File: config.mk
export PLATFORM = asap7
export DESIGN_NAME = mem_arbiter_flat
export DESIGN_NICKNAME = d
export VERILOG_FILES = /design/src/rtl/mem_arbiter_if.sv /design/src/rtl/mem_arbiter.sv /design/src/flat_wrapper.sv
export SDC_FILE = /design/constraint.sdc
export NUM_CORES = 1
export LEC_CHECK = 0
export BUFFER_PORTS_ARGS = -buffer_cell BUFx2_ASAP7_75t_R
export CAP_MARGIN = 10
export CORE_MARGIN = 1
export CORE_UTILIZATION = 32
export CORNER = TC
export CTS_BUF_LIST = BUFx4_ASAP7_75t_R BUFx8_ASAP7_75t_R
export DETAILED_ROUTE_END_ITERATION = 10
export PLACE_DENSITY = 0.85
export SYNTH_ARGS = -nofsm -noshare
export SYNTH_HDL_FRONTEND = slang
export SYNTH_SLANG_ARGS = --single-unit
export TNS_END_PERCENT = 5
File: constraint.sdc
# times in ps, capacitances in fF
create_clock -name clk -period 360 [get_ports clk]
set_clock_uncertainty 20 [all_clocks]
set_input_delay 0 -clock clk [delete_from_list [all_inputs] [get_ports clk]]
set_output_delay 0 -clock clk [all_outputs]
set_load 2 [all_outputs]
File: src/rtl/mem_arbiter_if.sv
// mem_arbiter_if: the bus bundle between two requesters (instruction fetch and
// data port), the arbiter and a shared single-port memory.
//
// Handshake: a requester raises *_req_i with its address, write enable and
// write data, and keeps all of them stable until it sees *_gnt_o high in the
// same cycle. A cycle with req && gnt is the issue cycle of that access. A read
// returns exactly one cycle later as a one-cycle *_rvalid_o pulse with *_rdata_o.
// There is no backpressure on responses.
//
// Signal names carry the arbiter's point of view (_i into the arbiter,
// _o out of it).
//   slave  : arbiter side
//   master : requester / memory side (testbench)
// The dbg_* signals expose the response-owner state and the fetch wait
// counter for observation only.
interface mem_arbiter_if #(
  parameter int AWIDTH   = 32,
  parameter int DWIDTH   = 32,
  parameter int MAX_WAIT = 4
);
  localparam int CW = (MAX_WAIT < 1) ? 1 : $clog2(MAX_WAIT + 1);

  logic              i_req_i;
  logic [AWIDTH-1:0] i_addr_i;
  logic              i_gnt_o;
  logic              i_rvalid_o;
  logic [DWIDTH-1:0] i_rdata_o;

  logic              d_req_i;
  logic              d_we_i;
  logic [AWIDTH-1:0] d_addr_i;
  logic [DWIDTH-1:0] d_wdata_i;
  logic              d_gnt_o;
  logic              d_rvalid_o;
  logic [DWIDTH-1:0] d_rdata_o;

  logic [AWIDTH-1:0] mem_addr_o;
  logic [DWIDTH-1:0] mem_data_o;
  logic              mem_read_en_o;
  logic              mem_write_en_o;
  logic [DWIDTH-1:0] mem_data_i;

  logic [1:0]        dbg_resp_o;
  logic [CW-1:0]     dbg_wait_cnt_o;

  modport slave (
    input  i_req_i, i_addr_i,
    output i_gnt_o, i_rvalid_o, i_rdata_o,
    input  d_req_i, d_we_i, d_addr_i, d_wdata_i,
    output d_gnt_o, d_rvalid_o, d_rdata_o,
    output mem_addr_o, mem_data_o, mem_read_en_o, mem_write_en_o,
    input  mem_data_i,
    output dbg_resp_o, dbg_wait_cnt_o
  );

  modport master (
    output i_req_i, i_addr_i,
    input  i_gnt_o, i_rvalid_o, i_rdata_o,
    output d_req_i, d_we_i, d_addr_i, d_wdata_i,
    input  d_gnt_o, d_rvalid_o, d_rdata_o,
    input  mem_addr_o, mem_data_o, mem_read_en_o, mem_write_en_o,
    output mem_data_i,
    input  dbg_resp_o, dbg_wait_cnt_o
  );
endinterface

File: src/rtl/mem_arbiter.sv
// mem_arbiter: two-port (fetch / data) arbiter in front of a single-port
// memory with one-cycle read latency.
//
// Ports:
//   clk   - single clock, rising edge
//   reset - asynchronous, active-low reset
//   bus   - mem_arbiter_if.slave: fetch request/response, data request/
//           response, shared-memory access and debug state
//
// At most one access issues per cycle. Data normally wins a collision; a
// fetch that has been blocked MAX_WAIT cycles wins the next collision. Grants
// are combinational; the response owner is remembered for one cycle so the
// returning memory data is steered to the right port.
module mem_arbiter #(
  parameter int AWIDTH   = 32,
  parameter int DWIDTH   = 32,
  parameter int MAX_WAIT = 4
) (
  input logic          clk,
  input logic          reset,
  mem_arbiter_if.slave bus
);
  localparam int            CW       = (MAX_WAIT < 1) ? 1 : $clog2(MAX_WAIT + 1);
  localparam logic [CW-1:0] WAIT_MAX = CW'(MAX_WAIT);

  typedef enum logic [1:0] {
    RESP_NONE  = 2'd0,
    RESP_INSTR = 2'd1,
    RESP_DATA  = 2'd2
  } resp_e;

  resp_e         resp_q, resp_d;
  logic [CW-1:0] i_wait_cnt_q, i_wait_cnt_d;
  logic          i_gnt, d_gnt;

  // Grants are gated by reset so they drop the moment reset asserts, not at
  // the next clock edge.
  always_comb begin
    i_gnt = 1'b0;
    d_gnt = 1'b0;
    if (reset) begin
      if (bus.i_req_i && (!bus.d_req_i || (i_wait_cnt_q == WAIT_MAX))) begin
        i_gnt = 1'b1;
      end else if (bus.d_req_i) begin
        d_gnt = 1'b1;
      end
    end
  end

  // Next state: wait counter and response owner.
  always_comb begin
    i_wait_cnt_d = '0;
    resp_d       = RESP_NONE;
    if (bus.i_req_i && !i_gnt) begin
      i_wait_cnt_d = (i_wait_cnt_q == WAIT_MAX) ? i_wait_cnt_q : i_wait_cnt_q + CW'(1);
    end
    if (i_gnt) begin
      resp_d = RESP_INSTR;
    end else if (d_gnt && !bus.d_we_i) begin
      resp_d = RESP_DATA;
    end
  end

  always_ff @(posedge clk or negedge reset) begin
    if (!reset) begin
      resp_q       <= RESP_NONE;
      i_wait_cnt_q <= '0;
    end else begin
      resp_q       <= resp_d;
      i_wait_cnt_q <= i_wait_cnt_d;
    end
  end

  // Output steering: memory carries only the winner; idle cycles drive zero.
  always_comb begin
    bus.i_gnt_o        = i_gnt;
    bus.d_gnt_o        = d_gnt;
    bus.mem_addr_o     = '0;
    bus.mem_data_o     = '0;
    bus.mem_read_en_o  = 1'b0;
    bus.mem_write_en_o = 1'b0;
    if (i_gnt) begin
      bus.mem_addr_o    = bus.i_addr_i;
      bus.mem_read_en_o = 1'b1;
    end else if (d_gnt) begin
      bus.mem_addr_o = bus.d_addr_i;
      if (bus.d_we_i) begin
        bus.mem_write_en_o = 1'b1;
        bus.mem_data_o     = bus.d_wdata_i;
      end else begin
        bus.mem_read_en_o = 1'b1;
      end
    end

    bus.i_rvalid_o = (resp_q == RESP_INSTR);
    bus.d_rvalid_o = (resp_q == RESP_DATA);
    bus.i_rdata_o  = (resp_q == RESP_INSTR) ? bus.mem_data_i : '0;
    bus.d_rdata_o  = (resp_q == RESP_DATA)  ? bus.mem_data_i : '0;

    bus.dbg_resp_o     = resp_q;
    bus.dbg_wait_cnt_o = i_wait_cnt_q;
  end
endmodule
File: src/flat_wrapper.sv
// flat-port wrapper written by rule: the top's interface ports become plain ports
module mem_arbiter_flat 
#(
  parameter int AWIDTH   = 32,
  parameter int DWIDTH   = 32,
  parameter int MAX_WAIT = 4
)
  (clk, reset, bus_i_req_i, bus_i_addr_i, bus_i_gnt_o, bus_i_rvalid_o, bus_i_rdata_o, bus_d_req_i, bus_d_we_i, bus_d_addr_i, bus_d_wdata_i, bus_d_gnt_o, bus_d_rvalid_o, bus_d_rdata_o, bus_mem_addr_o, bus_mem_data_o, bus_mem_read_en_o, bus_mem_write_en_o, bus_mem_data_i, bus_dbg_resp_o, bus_dbg_wait_cnt_o);
  mem_arbiter_if #(.AWIDTH(AWIDTH), .DWIDTH(DWIDTH), .MAX_WAIT(MAX_WAIT)) bus_i ();
  input logic clk;
  input logic reset;
  input wire logic [$bits(bus_i.i_req_i)-1:0] bus_i_req_i;
  input wire logic [$bits(bus_i.i_addr_i)-1:0] bus_i_addr_i;
  output wire logic [$bits(bus_i.i_gnt_o)-1:0] bus_i_gnt_o;
  output wire logic [$bits(bus_i.i_rvalid_o)-1:0] bus_i_rvalid_o;
  output wire logic [$bits(bus_i.i_rdata_o)-1:0] bus_i_rdata_o;
  input wire logic [$bits(bus_i.d_req_i)-1:0] bus_d_req_i;
  input wire logic [$bits(bus_i.d_we_i)-1:0] bus_d_we_i;
  input wire logic [$bits(bus_i.d_addr_i)-1:0] bus_d_addr_i;
  input wire logic [$bits(bus_i.d_wdata_i)-1:0] bus_d_wdata_i;
  output wire logic [$bits(bus_i.d_gnt_o)-1:0] bus_d_gnt_o;
  output wire logic [$bits(bus_i.d_rvalid_o)-1:0] bus_d_rvalid_o;
  output wire logic [$bits(bus_i.d_rdata_o)-1:0] bus_d_rdata_o;
  output wire logic [$bits(bus_i.mem_addr_o)-1:0] bus_mem_addr_o;
  output wire logic [$bits(bus_i.mem_data_o)-1:0] bus_mem_data_o;
  output wire logic [$bits(bus_i.mem_read_en_o)-1:0] bus_mem_read_en_o;
  output wire logic [$bits(bus_i.mem_write_en_o)-1:0] bus_mem_write_en_o;
  input wire logic [$bits(bus_i.mem_data_i)-1:0] bus_mem_data_i;
  output wire logic [$bits(bus_i.dbg_resp_o)-1:0] bus_dbg_resp_o;
  output wire logic [$bits(bus_i.dbg_wait_cnt_o)-1:0] bus_dbg_wait_cnt_o;
  assign bus_i.i_req_i = bus_i_req_i;
  assign bus_i.i_addr_i = bus_i_addr_i;
  assign bus_i_gnt_o = bus_i.i_gnt_o;
  assign bus_i_rvalid_o = bus_i.i_rvalid_o;
  assign bus_i_rdata_o = bus_i.i_rdata_o;
  assign bus_i.d_req_i = bus_d_req_i;
  assign bus_i.d_we_i = bus_d_we_i;
  assign bus_i.d_addr_i = bus_d_addr_i;
  assign bus_i.d_wdata_i = bus_d_wdata_i;
  assign bus_d_gnt_o = bus_i.d_gnt_o;
  assign bus_d_rvalid_o = bus_i.d_rvalid_o;
  assign bus_d_rdata_o = bus_i.d_rdata_o;
  assign bus_mem_addr_o = bus_i.mem_addr_o;
  assign bus_mem_data_o = bus_i.mem_data_o;
  assign bus_mem_read_en_o = bus_i.mem_read_en_o;
  assign bus_mem_write_en_o = bus_i.mem_write_en_o;
  assign bus_i.mem_data_i = bus_mem_data_i;
  assign bus_dbg_resp_o = bus_i.dbg_resp_o;
  assign bus_dbg_wait_cnt_o = bus_i.dbg_wait_cnt_o;
  mem_arbiter #(.AWIDTH(AWIDTH), .DWIDTH(DWIDTH), .MAX_WAIT(MAX_WAIT)) u_core (.clk(clk), .reset(reset), .bus(bus_i));
endmodule
# ---- Word-level counts from Yosys, hierarchy flattened
# Cells that the tools add are included.
dict set report word_totals {
  out_inout_bits 139
  in_bits 133
  register_bits 5
  wordCells 36
}
dict set report op_classes {
  mux 22
  add_sub_neg 1
  eq_ne 4
  n_reduce_logical 7
}
# operator count
set ops {}
lappend ops {{32-bit two-way mux} 7}
lappend ops {{1-bit two-way mux} 11}
lappend ops {{3-bit two-way mux} 2}
lappend ops {{2-bit two-way mux} 2}
lappend ops {{3-bit by 1-bit adder with 3-bit output, second input constant} 1}
lappend ops {{3-bit equality test, second input constant} 1}
lappend ops {{1-bit logical AND} 3}
lappend ops {{1-bit zero test} 3}
lappend ops {{2-bit by 1-bit equality test with 1-bit output, second input constant} 1}
lappend ops {{2-bit equality test, second input constant} 1}
lappend ops {{2-bit != test, second input constant} 1}
lappend ops {{1-bit logical OR} 1}

# ---- Longest topological paths before layout
# Gate-level depths: netlist of the first run.
dict set report depth {
  depth_word 8
  ltp_mapped 5
}

# ---- Least setup slack after synthesis of the first run
# OpenSTA, ideal clock, no wires.
dict set report synth_path {
  path_kind {reg2out}
  from {register u_core.i_wait_cnt_q[0], in the netlist u_core.bus.dbg_wait_cnt_o[0]}
  to {output port bus_mem_data_o[10]}
  path_buffers 2
  slack_ps 128.0
  t_arrival_ps 212.0
  stages_incl_launch_ff 6
  t_required_ps 340.0
  cell_sequence {DFFASRHQNx1 -> NAND2x2 -> OA31x2 -> BUFx6f -> BUFx12f -> AND3x2}
}
dict set report synth_between {
  elab_chain_len 7
}
# element line
set synth_rtl {}
lappend synth_rtl {{start: declaration} mem_arbiter.sv:33} ;# logic [CW-1:0] i_wait_cnt_q, i_wait_cnt_d;
lappend synth_rtl {{start signal: assignment} mem_arbiter.sv:70} ;# i_wait_cnt_q <= i_wait_cnt_d;
lappend synth_rtl {{3-bit equality test *} mem_arbiter.sv:42} ;# if (bus.i_req_i && (!bus.d_req_i || (i_wait_cnt_q == WAIT_MAX))) begin
lappend synth_rtl {{1-bit logical OR *} mem_arbiter.sv:42}
lappend synth_rtl {{1-bit logical AND *} mem_arbiter.sv:42}
lappend synth_rtl {{1-bit two-way mux} mem_arbiter.sv:42}
lappend synth_rtl {{1-bit two-way mux} mem_arbiter.sv:41} ;# if (reset) begin
lappend synth_rtl {{32-bit two-way mux} mem_arbiter.sv:85} ;# end else if (d_gnt) begin
lappend synth_rtl {{32-bit two-way mux *} mem_arbiter.sv:82} ;# if (i_gnt) begin
lappend synth_rtl {{end: declaration} flat_wrapper.sv:25} ;# output wire logic [$bits(bus_i.mem_data_o)-1:0] bus_mem_data_o;
# Every way passes the cells marked *; elsewhere a longest branch is shown, timed or not.

# ---- Worst setup path after layout of the first run
dict set report layout_path {
  from {register u_core.i_wait_cnt_q[0], in the netlist u_core.bus.dbg_wait_cnt_o[0]}
  to {output port bus_mem_addr_o[9]}
}
dict set report layout_between {
  elab_chain_len 7
}
# element line
set layout_rtl {}
lappend layout_rtl {{3-bit equality test *} mem_arbiter.sv:42}
lappend layout_rtl {{1-bit logical OR *} mem_arbiter.sv:42}
lappend layout_rtl {{1-bit logical AND *} mem_arbiter.sv:42}
lappend layout_rtl {{1-bit two-way mux} mem_arbiter.sv:42}
lappend layout_rtl {{1-bit two-way mux} mem_arbiter.sv:41}
lappend layout_rtl {{32-bit two-way mux} mem_arbiter.sv:85}
lappend layout_rtl {{32-bit two-way mux *} mem_arbiter.sv:82}
lappend layout_rtl {{end: declaration} flat_wrapper.sv:24} ;# output wire logic [$bits(bus_i.mem_addr_o)-1:0] bus_mem_addr_o;
# Marked as above.

==> results of run 1 <==
[power by group through the flow]
stage               clock, µW  sequential, µW  combinational [µW]
floorplan                   0            13.6                45.4
global placement            0            13.6                87.8
detailed placement          0            13.7                88.8
CTS                      26.2            13.5                90.8
global route             27.0            13.6                94.4
finish                   26.1            13.5                91.2
[what timing repair did]
item	CTS	global route
hold buffers	10	0
endpoints found under the hold margin	8	0
setup endpoints to repair	0	0
[critical path: stages (launching register included)]
cell,delay (ps)
DFFASRHQNx1,81
NAND2x2,27
OA31x2,31
BUFx6f,33
AO32x1,45
BUFx2,23
[cells in the final DEF (no fill, tap or decap)]
| cell | n |
|---|---|
| AND2x2 | 7 |
| DFFASRHQNx1 | 5 |
| OR3x1 | 1 |
| INVx2 | 1 |
| BUFx2 | 281 |
| TIEHIx1 | 5 |
| AO31x2 | 1 |
| BUFx4 | 4 |
| XNOR2x2 | 1 |
| NAND2x2 | 1 |
| AOI211x1 | 1 |
| INVx1 | 6 |
| AOI221x1 | 2 |
| INVx3 | 1 |
| BUFx3 | 4 |
| AND3x2 | 20 |
| AND3x1 | 76 |
| AO32x1 | 33 |
| OA31x2 | 1 |
| BUFx6f | 1 |
| AO21x1 | 1 |
[cell type report]
class | instances | area share
tie | 5 | 0.00544
multi-input combinational | 145 | 0.365
timing repair buffer | 286 | 0.522
sequential | 5 | 0.0472
tap | 56 | 0.0406
inverter | 8 | 0.00979
clock buffer | 4 | 0.0102
[kinds of logic (layout without fill, tap and decap cells)]
kind of cell,Yosys count,in the layout,share of synthesized area
other,1,5,0.00222
and+or+nand+nor,105,105,0.485
AOI/OAI and AO/OA,39,39,0.253
buffers and inverters,38,298,0.156
DFF,5,5,0.0964
xor gates and xnor gates,1,1,0.00815
[per-layer routing]
metal  track usage  wire (µm)  share of wire  vias to the layer above
M7               0          0              0                        -
M6               0          0              0                        0
M5          0.0833        140           0.12                        0
M4          0.0895        214           0.19                      173
M3           0.226        463           0.41                      450
M2           0.240        311           0.28                     1585
M1               -          -              -                     1259
[registers in the layout, summed over array words and instances, names as in the netlist]
register	flops
u_core.bus.dbg_wait_cnt_o	3
u_core.bus.dbg_resp_o	2
[stage by stage]
step	hold WS, ps	std cells	instance area (µm²)
floorplan	-41.2	193	19.8
global placement	-19.4	495	39.1
detailed placement	-18.9	495	39.1
CTS	1.51	509	40.2
global route	3.28	509	40.2
finish	1.74	509	40.2
[how the worst max path moves through the flow]
| stage | from | endpoint | slack (ps) |
|---|---|---|---|
| CTS | u_core.bus.dbg_wait_cnt_o[0] | bus_mem_addr_o[9] | 46 |
| detailed placement | u_core.bus.dbg_wait_cnt_o[0] | bus_mem_addr_o[8] | 95 |
| finish | u_core.bus.dbg_wait_cnt_o[0] | bus_mem_addr_o[9] | 33 |
| global placement | u_core.bus.dbg_wait_cnt_o[0] | bus_mem_addr_o[3] | 97 |
| global route | u_core.bus.dbg_wait_cnt_o[0] | bus_mem_addr_o[9] | 28 |
| floorplan | u_core.bus.dbg_wait_cnt_o[0] | bus_mem_data_o[10] | 128 |
==> results.md, run 1 <==
* FMAX at 3.06 GHz
* CTS Buf Count at 3
* Reg-to-reg startpoint: u_core.bus.dbg_wait_cnt_o[0]
* CORE AREA at 58.8 µm²
* Filler Cells Inserted at 360
* Setup WS post-layout at 33.2 ps
* Fin. max-slew vios at 0
* First-pass GRT wire length at 1610 µm
* Total Routing Usage GR at 0.128
* Int Pwr at just under 80 µW
* Primary FF master, synth: DFFASRHQNx1
* Final Cycle Share at 0.908
* Top post-synthesis cells by count: AND3x1, AO32x1, BUFx2
* Avg Inst Size Synth at 0.104 µm²
* Initial DRC count at 156
* CTS H-tree lvls at 1
* Least-Margin Pin Slew at 115 ps
* Hold Fails Final Rpt at 0
* Final setup fails at 0
* Post-route ant nets at 0
* DPL Wire Length at 929 µm
* Critical path fanouts, max at 68
* Die area at 96.8 µm²
* CTS tree: done
* Switch share at 0.393
* Hold path endpoint: u_core.bus.dbg_wait_cnt_o[2]
* DRT Pass-1 Iters at 4
* RSZ-0062 raised after global routing: no
* Crit path launch type: flop
* # rows at 28
* Area leader, netlist: AND3x1
* Most frequent cell after synthesis: AND3x1
* Fin crit period at 327 ps
* Power Dens Cells at 3250 mW/mm²
* Reg clk slew, reported paths at 11 ps
* Hold Crit Class: primary input to flop
* Pre-CTS setup slack at roughly 95 ps
* Mapped Area at a little under 20 µm²
* CTS sink cnt at 5
* Pin count of the biggest net entering global routing at 69
* Routed via count at about 3.5k
* Final core utilization at 0.684
* Post-CTS Repair Setup Buffers at 0
* Reg area at ~1.9 µm²
* Top cell type's share of synthesized area at 0.338
* # diodes at 0
* Nets at 587
* Synth area leaders: AND3x1, AO32x1, AND3x2
* Clock buffer depth at 2
* Slew margin rel. at 0.642
* #FFs+latches synth at 5
* Async set-reset flop share out of synthesis at 1.00
* Vias in the first global route at 3,059
* WL final at 1130 µm
* Sequential area share after synthesis at 0.0964
* Yosys cell types at 21
* Post-CTS sizing at 0
* Worst setup path category: flop to output pin
* Leak at 0.0403 µW
* Worst-Skew Late Latency at approximately 45 ps
* Layout cell share with drive strength beyond 1 at 0.713
* Die Span Y at ~9.8 µm
* Root buf cell: BUFx4
* Ports at 272
* Clock power share at 0.199
* Max Cap Violations at 0
* Setup TNS at 0 ps
* Area of the multi-input gates at 14.7 µm²
* CP Capture Type: output pin
* Min-Delay Startpoint: bus_i_req_i
* Initial core utilization at 0.335
* Via density at 6.81
* DRC at 0
* FF-to-FF End: u_core.bus.dbg_resp_o[1]
* R2R depth at 4
* Logic pwr share at 0.697
* Worst Hold Depth at 5
* Critical path data required time at 340 ps
* Worst EP arrival at 307 ps
* Die X at about 10 µm
* Placer Congestion at 0.576
* Run status: completed
* Synth warnings at 1
* Worst-case vdd ir drop at roughly 0.95 mV
* WL per Instance at 2.22 µm
* Total power at 131 µW
* Sw power at 51.4 µW
* Grt ovf at 0
* Cells after Synth at 189
* PortBufs at 271
* Area grow syn2layout at 104%
* Reg2reg setup slack at 115 ps
* Share of power burned in registers at 0.103
No activity file was read; power rests on OpenSTA's default activity.
==> run 2: changes to the inputs <==
--- a/config.mk
+++ b/config.mk
@@ -7,12 +7,15 @@
 export LEC_CHECK = 0
 export BUFFER_PORTS_ARGS = -buffer_cell BUFx2_ASAP7_75t_R
 export CAP_MARGIN = 10
+export CELL_PAD_IN_SITES_DETAIL_PLACEMENT = 1
+export CELL_PAD_IN_SITES_GLOBAL_PLACEMENT = 2
 export CORE_MARGIN = 1
-export CORE_UTILIZATION = 32
+export CORE_UTILIZATION = 13
 export CORNER = TC
 export CTS_BUF_LIST = BUFx4_ASAP7_75t_R BUFx8_ASAP7_75t_R
 export DETAILED_ROUTE_END_ITERATION = 10
-export PLACE_DENSITY = 0.85
+export HOLD_SLACK_MARGIN = 15.0
+export PLACE_DENSITY = 0.84
 export SYNTH_ARGS = -nofsm -noshare
 export SYNTH_HDL_FRONTEND = slang
 export SYNTH_SLANG_ARGS = --single-unit
==> run 2 against run 1 <==
Worst setup slack better by 3.8 ps. Critical path depth stayed put. Combinational power rose by 2%. Sequential share of layout area shrank 0.15 points. Core utilization is 40 points lower. Routed wire length grew 6.9%. Maximum frequency increased by 1.2%. Die area grew 110%. Final cell count increased by 7.7%. First-iteration DRC count is 2.6% lower. Total power up 1.7%. Sequential power about the same. Critical endpoint is now bus_mem_data_o[23]. Highest routed layer unchanged.
==> results.md, run 2 (synthesis results as in run 1) <==
* Finished Cell Area at 41.6 µm² (+3.4%)
* First-pass GRT wire length at 1810 µm (+12%)
* Post-CTS sizing at 0 (unchanged)
* Least-Margin Pin Slew at 117 ps (+2.92 ps)
* Area grow syn2layout at 111%
* Final core utilization at 0.279 (-0.405)
* Pin count of the biggest net entering global routing at 69 (unchanged)
* Crit path launch type: flop
* Routed via count at 3,352 (-3.3%)
* Worst EP arrival at 303 ps (-4 ps)
* Reg2reg setup slack at 100 ps (-15 ps)
* Worst setup path category: flop to output pin
* Clock buffer depth at 2 (unchanged)
* Setup TNS at 0 ps (unchanged)
* Hold Fails Final Rpt at 0 (unchanged)
* Die area at 204 µm² (+110%)
* Die Span Y at 14.3 µm (+45%)
* FMAX at 3.10 GHz (+1.2%)
* CTS H-tree lvls at 1 (unchanged)
* Total Routing Usage GR at 0.0676 (-0.0609)
* Critical path data required time at 340 ps (about the same)
* Slew margin rel. at 0.633 (-0.00913)
* Critical path fanouts, max at 68 (unchanged)
* Commonest non-fill, non-tap cell in the layout: BUFx2
* Max Cap Violations at 0 (unchanged)
* FF-to-FF End: u_core.bus.dbg_resp_o[1]
* Hold Buf Count CTS at 15 (+5)
* Total power at 133 µW (+1.7%)
* Fin crit period at 323 ps (-3.82 ps)
* Most frequent cells in the layout: BUFx2, AND3x1, AO32x1
* # rows at 45 (+61%)
* Grt ovf at 0 (unchanged)
* Placer Congestion at 0.582 (+1.1%)
* Via density at 6.12 (-10%)
* DPL Wire Length at 1000 µm (+7.7%)
* Power Dens Cells at 3200 mW/mm² (-1.6%)
* R2R depth at 4 (unchanged)
* RSZ-0062 raised after global routing: no
* Fin. max-slew vios at 0 (unchanged)
* Worst-case vdd ir drop at 1.01 mV (+6.7%)
* Final Cycle Share at 0.897 (-0.0106)
* Hold path endpoint: u_core.bus.dbg_wait_cnt_o[2]
* Post-route ant nets at 0 (unchanged)
* Hold Crit Class: primary input to flop
* Nets at 592 (+0.85%)
* Crit path cell chain: NAND2x2 > OA31x2 > BUFx6f > AND3x2 > BUFx2
* Root buf cell: BUFx4
* # diodes at 0 (unchanged)
* CTS sink cnt at 5 (unchanged)
* CORE AREA at 149 µm² (+150%)
* DRC at 0 (unchanged)
* Area after DPL at 40.1 µm² (+2.5%)
* Worst-Skew Late Latency at 45 ps (about the same)
* WL final at 1210 µm (+6.9%)
* Final setup fails at 0 (unchanged)
* Ports at 272 (unchanged)
* Worst Hold Depth at 6 (+1)
* Crit path max-delay cell type: DFFASRHQNx1
* DRT Pass-1 Iters at 4 (unchanged)
* Max reg flops at 3 (unchanged)
* Layout cell share with drive strength beyond 1 at 0.716 (+0.00313)
* Post-CTS Repair Setup Buffers at 0 (unchanged)
* Reg clk slew, reported paths at 12 ps (about the same)
* Initial core utilization at 0.132 (-0.203)
* Die X at 14.3 µm (+45%)
* CP Capture Type: output pin
* Leak at 0.0407 µW (+0.96%)
* Min-Delay Startpoint: bus_i_req_i
* CTS tree: done
* Cell family with most CP delay: flip-flops
* Run status: completed
* CTS Buf Count at 3 (unchanged)
* Reg-to-reg startpoint: u_core.bus.dbg_wait_cnt_o[0]
* Vias in the first global route at 3,432 (+12%)
* CP peak stage delay at 82 ps (about the same)
* WL per Instance at 2.20 µm (-0.71%)
* CP bufs+invs at 2 (unchanged)
* Initial DRC count at 152 (-2.6%)
* PortBufs at 271 (unchanged)
## run 2: through the flow
step	hold slack, ps	instances	worst slack, ps
6_report	15.0	548	37.0
5_1_grt	19.9	548	29.0
4_1_cts	15.8	548	43.6
3_5_place_dp	-18.3	529	94.2
3_3_place_gp	-19.1	529	97.7
2_1_floorplan	-41.2	193	128
## run 2: how the worst max path moves through the flow
stage	end	from	cells past startpoint
2_1_floorplan	bus_mem_data_o[10]	u_core.bus.dbg_wait_cnt_o[0]	5
3_3_place_gp	bus_mem_addr_o[8]	u_core.bus.dbg_wait_cnt_o[0]	5
3_5_place_dp	bus_mem_addr_o[3]	u_core.bus.dbg_wait_cnt_o[0]	5
4_1_cts	bus_mem_addr_o[26]	u_core.bus.dbg_wait_cnt_o[0]	5
5_1_grt	bus_mem_data_o[23]	u_core.bus.dbg_wait_cnt_o[0]	5
6_report	bus_mem_data_o[23]	u_core.bus.dbg_wait_cnt_o[0]	5
## run 2: power by group
group          switching (µW)  internal (µW)  total, µW
clock network            7.18           19.7       26.8
logic                    43.8           48.8       92.7
registers                1.69           11.9       13.6
total                    52.7           80.3        133
## run 2: routing by layer
layer  up-vias  wire length, µm  GRT usage
M6           0                0          0
M2        1626              398      0.125
M5           0               97     0.0323
M4         112              218     0.0602
M3         345              493      0.118
M1        1269                -          -
M7           -                0          0
## run 2: cell type report
type | instances | area [µm²]
fill | 942 | 107
timing repair buffer | 291 | 21.3
multi-input combinational | 145 | 14.7
tap | 90 | 2.62
sequential | 5 | 1.90
clock buffer | 4 | 0.408
inverter | 8 | 0.394
tie | 5 | 0.219
## run 2: worst reg2reg max path: stages, from the launching register on
cell and delay, ps:
DFFASRHQNx1 82, NAND2x2 27, OA31x2 31, BUFx6f 34, AND2x2 48
==> run 3: changes to the inputs <==
--- a/config.mk
+++ b/config.mk
@@ -16,6 +16,8 @@
 export DETAILED_ROUTE_END_ITERATION = 10
 export HOLD_SLACK_MARGIN = 15.0
 export PLACE_DENSITY = 0.84
+export RECOVER_POWER = 50
+export SLEW_MARGIN = 0
 export SYNTH_ARGS = -nofsm -noshare
 export SYNTH_HDL_FRONTEND = slang
 export SYNTH_SLANG_ARGS = --single-unit
==> run 3 against run 2 <==
Clock-buffer cell count did not move. Register-to-register slack got worse by 3 ps. Die area unchanged. Hold slack did not move. Flip-flop and latch count did not move. Total power about the same. Non-clock buffer count stayed put. Core utilization about the same. Critical path depth unchanged. Clock power is essentially flat. Combinational power hardly changed. Highest routed layer unchanged.
==> results.md, run 3 (synthesis results as in run 1) <==
* Run status: completed
* Hold Crit Class: primary input to flop
* Final setup fails at 0 (unchanged)
* Hold Fails Final Rpt at 0 (unchanged)
* Setup TNS at 0 ps (unchanged)
* FMAX at 3.10 GHz (about the same)
* CORE AREA at 149 µm² (unchanged)
* Total Routing Usage GR at 0.0676 (unchanged)
* Fin. max-slew vios at 0 (unchanged)
* Most frequent cells in the layout: BUFx2, AND3x1, AO32x1
* Die X at 14.3 µm (unchanged)
* Logic pwr share at 0.696 (about the same)
* First-pass GRT wire length at 1810 µm (unchanged)
* Worst Hold Depth at 6 (unchanged)
* Initial DRC count at 152 (unchanged)
* Critical path data required time at 340 ps (about the same)
* Slew margin rel. at 0.582 (-0.0514)
* Area grow syn2layout at 111%
* CP Capture Type: output pin
* CTS H-tree lvls at 1 (unchanged)
* Min-Delay Startpoint: bus_i_req_i
* Pin count of the biggest net entering global routing at 69 (unchanged)
* Commonest non-fill, non-tap cell in the layout: BUFx2
* Power Dens Cells at 3200 mW/mm² (about the same)
* RSZ-0062 raised after global routing: no
* Die area at 204 µm² (unchanged)
* Via density at 6.12 (unchanged)
* Vias in the first global route at 3,432 (unchanged)
* Die Span Y at 14.3 µm (unchanged)
* Fin crit period at 323 ps (-0.0406 ps)
* Final core utilization at 0.279 (-0.000293)
* Ports at 272 (unchanged)
* # diodes at 0 (unchanged)
* Post-CTS sizing at 0 (unchanged)
* Post-CTS Repair Setup Buffers at 0 (unchanged)
* Post-route ant nets at 0 (unchanged)
* Worst-Skew Late Latency at 45 ps (about the same)
* Crit path cell chain: NAND2x2 > OA31x2 > BUFx6f > AND3x2 > BUFx2
* Final Cycle Share at 0.897 (about the same)
* # rows at 45 (unchanged)
* Nets at 592 (unchanged)
* Reg clk slew, reported paths at 12 ps (about the same)
* Worst-case vdd ir drop at 1.02 mV (+0.93%)
* Max Cap Violations at 0 (unchanged)
* Fin cells at 548 (unchanged)
* FF-to-FF End: u_core.bus.dbg_wait_cnt_o[1]
* Routed via count at 3,352 (unchanged)
* Leak at 0.0406 µW (-0.37%)
* DRT Pass-1 Iters at 4 (unchanged)
* DRC at 0 (unchanged)
* Placer Congestion at 0.582 (unchanged)
* WL M4 at 218 µm (unchanged)
* Routed M2 length at 398 µm (unchanged)
* Clock buffer depth at 2 (unchanged)
* Crit path max-delay cell type: DFFASRHQNx1
* DPL Wire Length at 1000 µm (unchanged)
* Max reg flops at 3 (unchanged)
* WHS at 15.0 ps (unchanged)
* Clock power share at 0.202 (about the same)
* Critical path fanouts, max at 68 (unchanged)
* CTS sink cnt at 5 (unchanged)
* Pre-CTS setup slack at 94.2 ps (unchanged)
* WL per Instance at 2.20 µm (unchanged)
* Share of power burned in registers at 0.102 (about the same)
* R2R depth at 4 (unchanged)
* Cells after DPL at 529 (unchanged)
* Worst setup path category: flop to output pin
* Layout cell share with drive strength beyond 1 at 0.714 (-0.00218)
* Reg2reg setup slack at 97 ps (-3 ps)
* Int Pwr at 80.3 µW (about the same)
* Reg-to-reg startpoint: u_core.bus.dbg_wait_cnt_o[2]
* Initial core utilization at 0.132 (unchanged)
* Hold path endpoint: u_core.bus.dbg_wait_cnt_o[2]
* Least-Margin Pin Slew at 134 ps (+16.4 ps)
* CTS tree: done
* CTS Buf Count at 3 (unchanged)
* Sw power at 52.7 µW (about the same)
* Root buf cell: BUFx4
* CP peak stage delay at 82 ps (about the same)
* Setup WS post-layout at 37.1 ps (+0.0406 ps)
* WL final at 1210 µm (unchanged)
* Grt ovf at 0 (unchanged)
* Switch share at 0.396 (about the same)
* PortBufs at 271 (unchanged)
* Worst EP arrival at 303 ps (about the same)
* Crit path launch type: flop
* Routed wl M3 at 493 µm (unchanged)
-- run 3: cell types whose count changed in the layout (fill, tap and decap cells not counted) --
cell   change
BUFx2      +2
BUFx3      -2
INVx1      +1
INVx2      -1
-- run 3: stage by stage --
stage / total power [µW] / cell area (µm²)
2_1_floorplan: 59.0 / 19.8
3_3_place_gp: 103 / 40.1
3_5_place_dp: 104 / 40.1
4_1_cts: 134 / 41.6
5_1_grt: 139 / 41.5
6_report: 133 / 41.5
-- run 3: worst max path at each step --
stage / depth (start not counted) / slack [ps] / end / start
after floorplan: 5 / 128 / bus_mem_data_o[10] / u_core.bus.dbg_wait_cnt_o[0]
after global placement: 5 / 98 / bus_mem_addr_o[8] / u_core.bus.dbg_wait_cnt_o[0]
after detailed placement: 5 / 94 / bus_mem_addr_o[3] / u_core.bus.dbg_wait_cnt_o[0]
after CTS: 5 / 44 / bus_mem_addr_o[26] / u_core.bus.dbg_wait_cnt_o[0]
after global routing: 5 / 29 / bus_mem_data_o[23] / u_core.bus.dbg_wait_cnt_o[0]
final: 5 / 37 / bus_mem_data_o[23] / u_core.bus.dbg_wait_cnt_o[0]
-- run 3: cell type report --
type / instances / area [µm²]
repair buffers: 291 / 21.3
multi-input cells: 145 / 14.7
clock buffers: 4 / 0.408
tie cells: 5 / 0.219
inverters: 8 / 0.379
flip-flops and latches: 5 / 1.90
fillers: 943 / 107
well taps: 90 / 2.62
-- run 3: worst max-delay path: cells and delay by family (launching register included) --
kind | cells | cell delay [ps]
AO/OA/AOI/OAI | 1 | 31
AND/OR/NAND/NOR | 2 | 66
flip-flops | 1 | 82
buffers and inverters | 2 | 56
-- run 3: power groups by stage --
stage               Sequential, µW  Clock (µW)  Combinational [µW]
floorplan                     13.6           0                45.4
global placement              13.7           0                89.0
detailed placement            13.7           0                90.0
CTS                           13.5        27.2                93.2
global route                  13.7        28.3                97.0
finish                        13.5        26.8                92.6
-- run 3: metal layers --
metal	vias up	track usage	part of all wire
M1	1269	-	-
M4	112	0.0602	0.18
M7	-	0	0
M2	1626	0.125	0.33
M6	0	0	0
M5	0	0.0323	0.080
M3	345	0.118	0.41
-- run 3: what timing repair did --
| action | in CTS | in global routing |
|---|---|---|
| endpoints found under the hold margin | 8 | 0 |
| hold buffers | 15 | 0 |
| setup endpoints to repair | 0 | 0 |
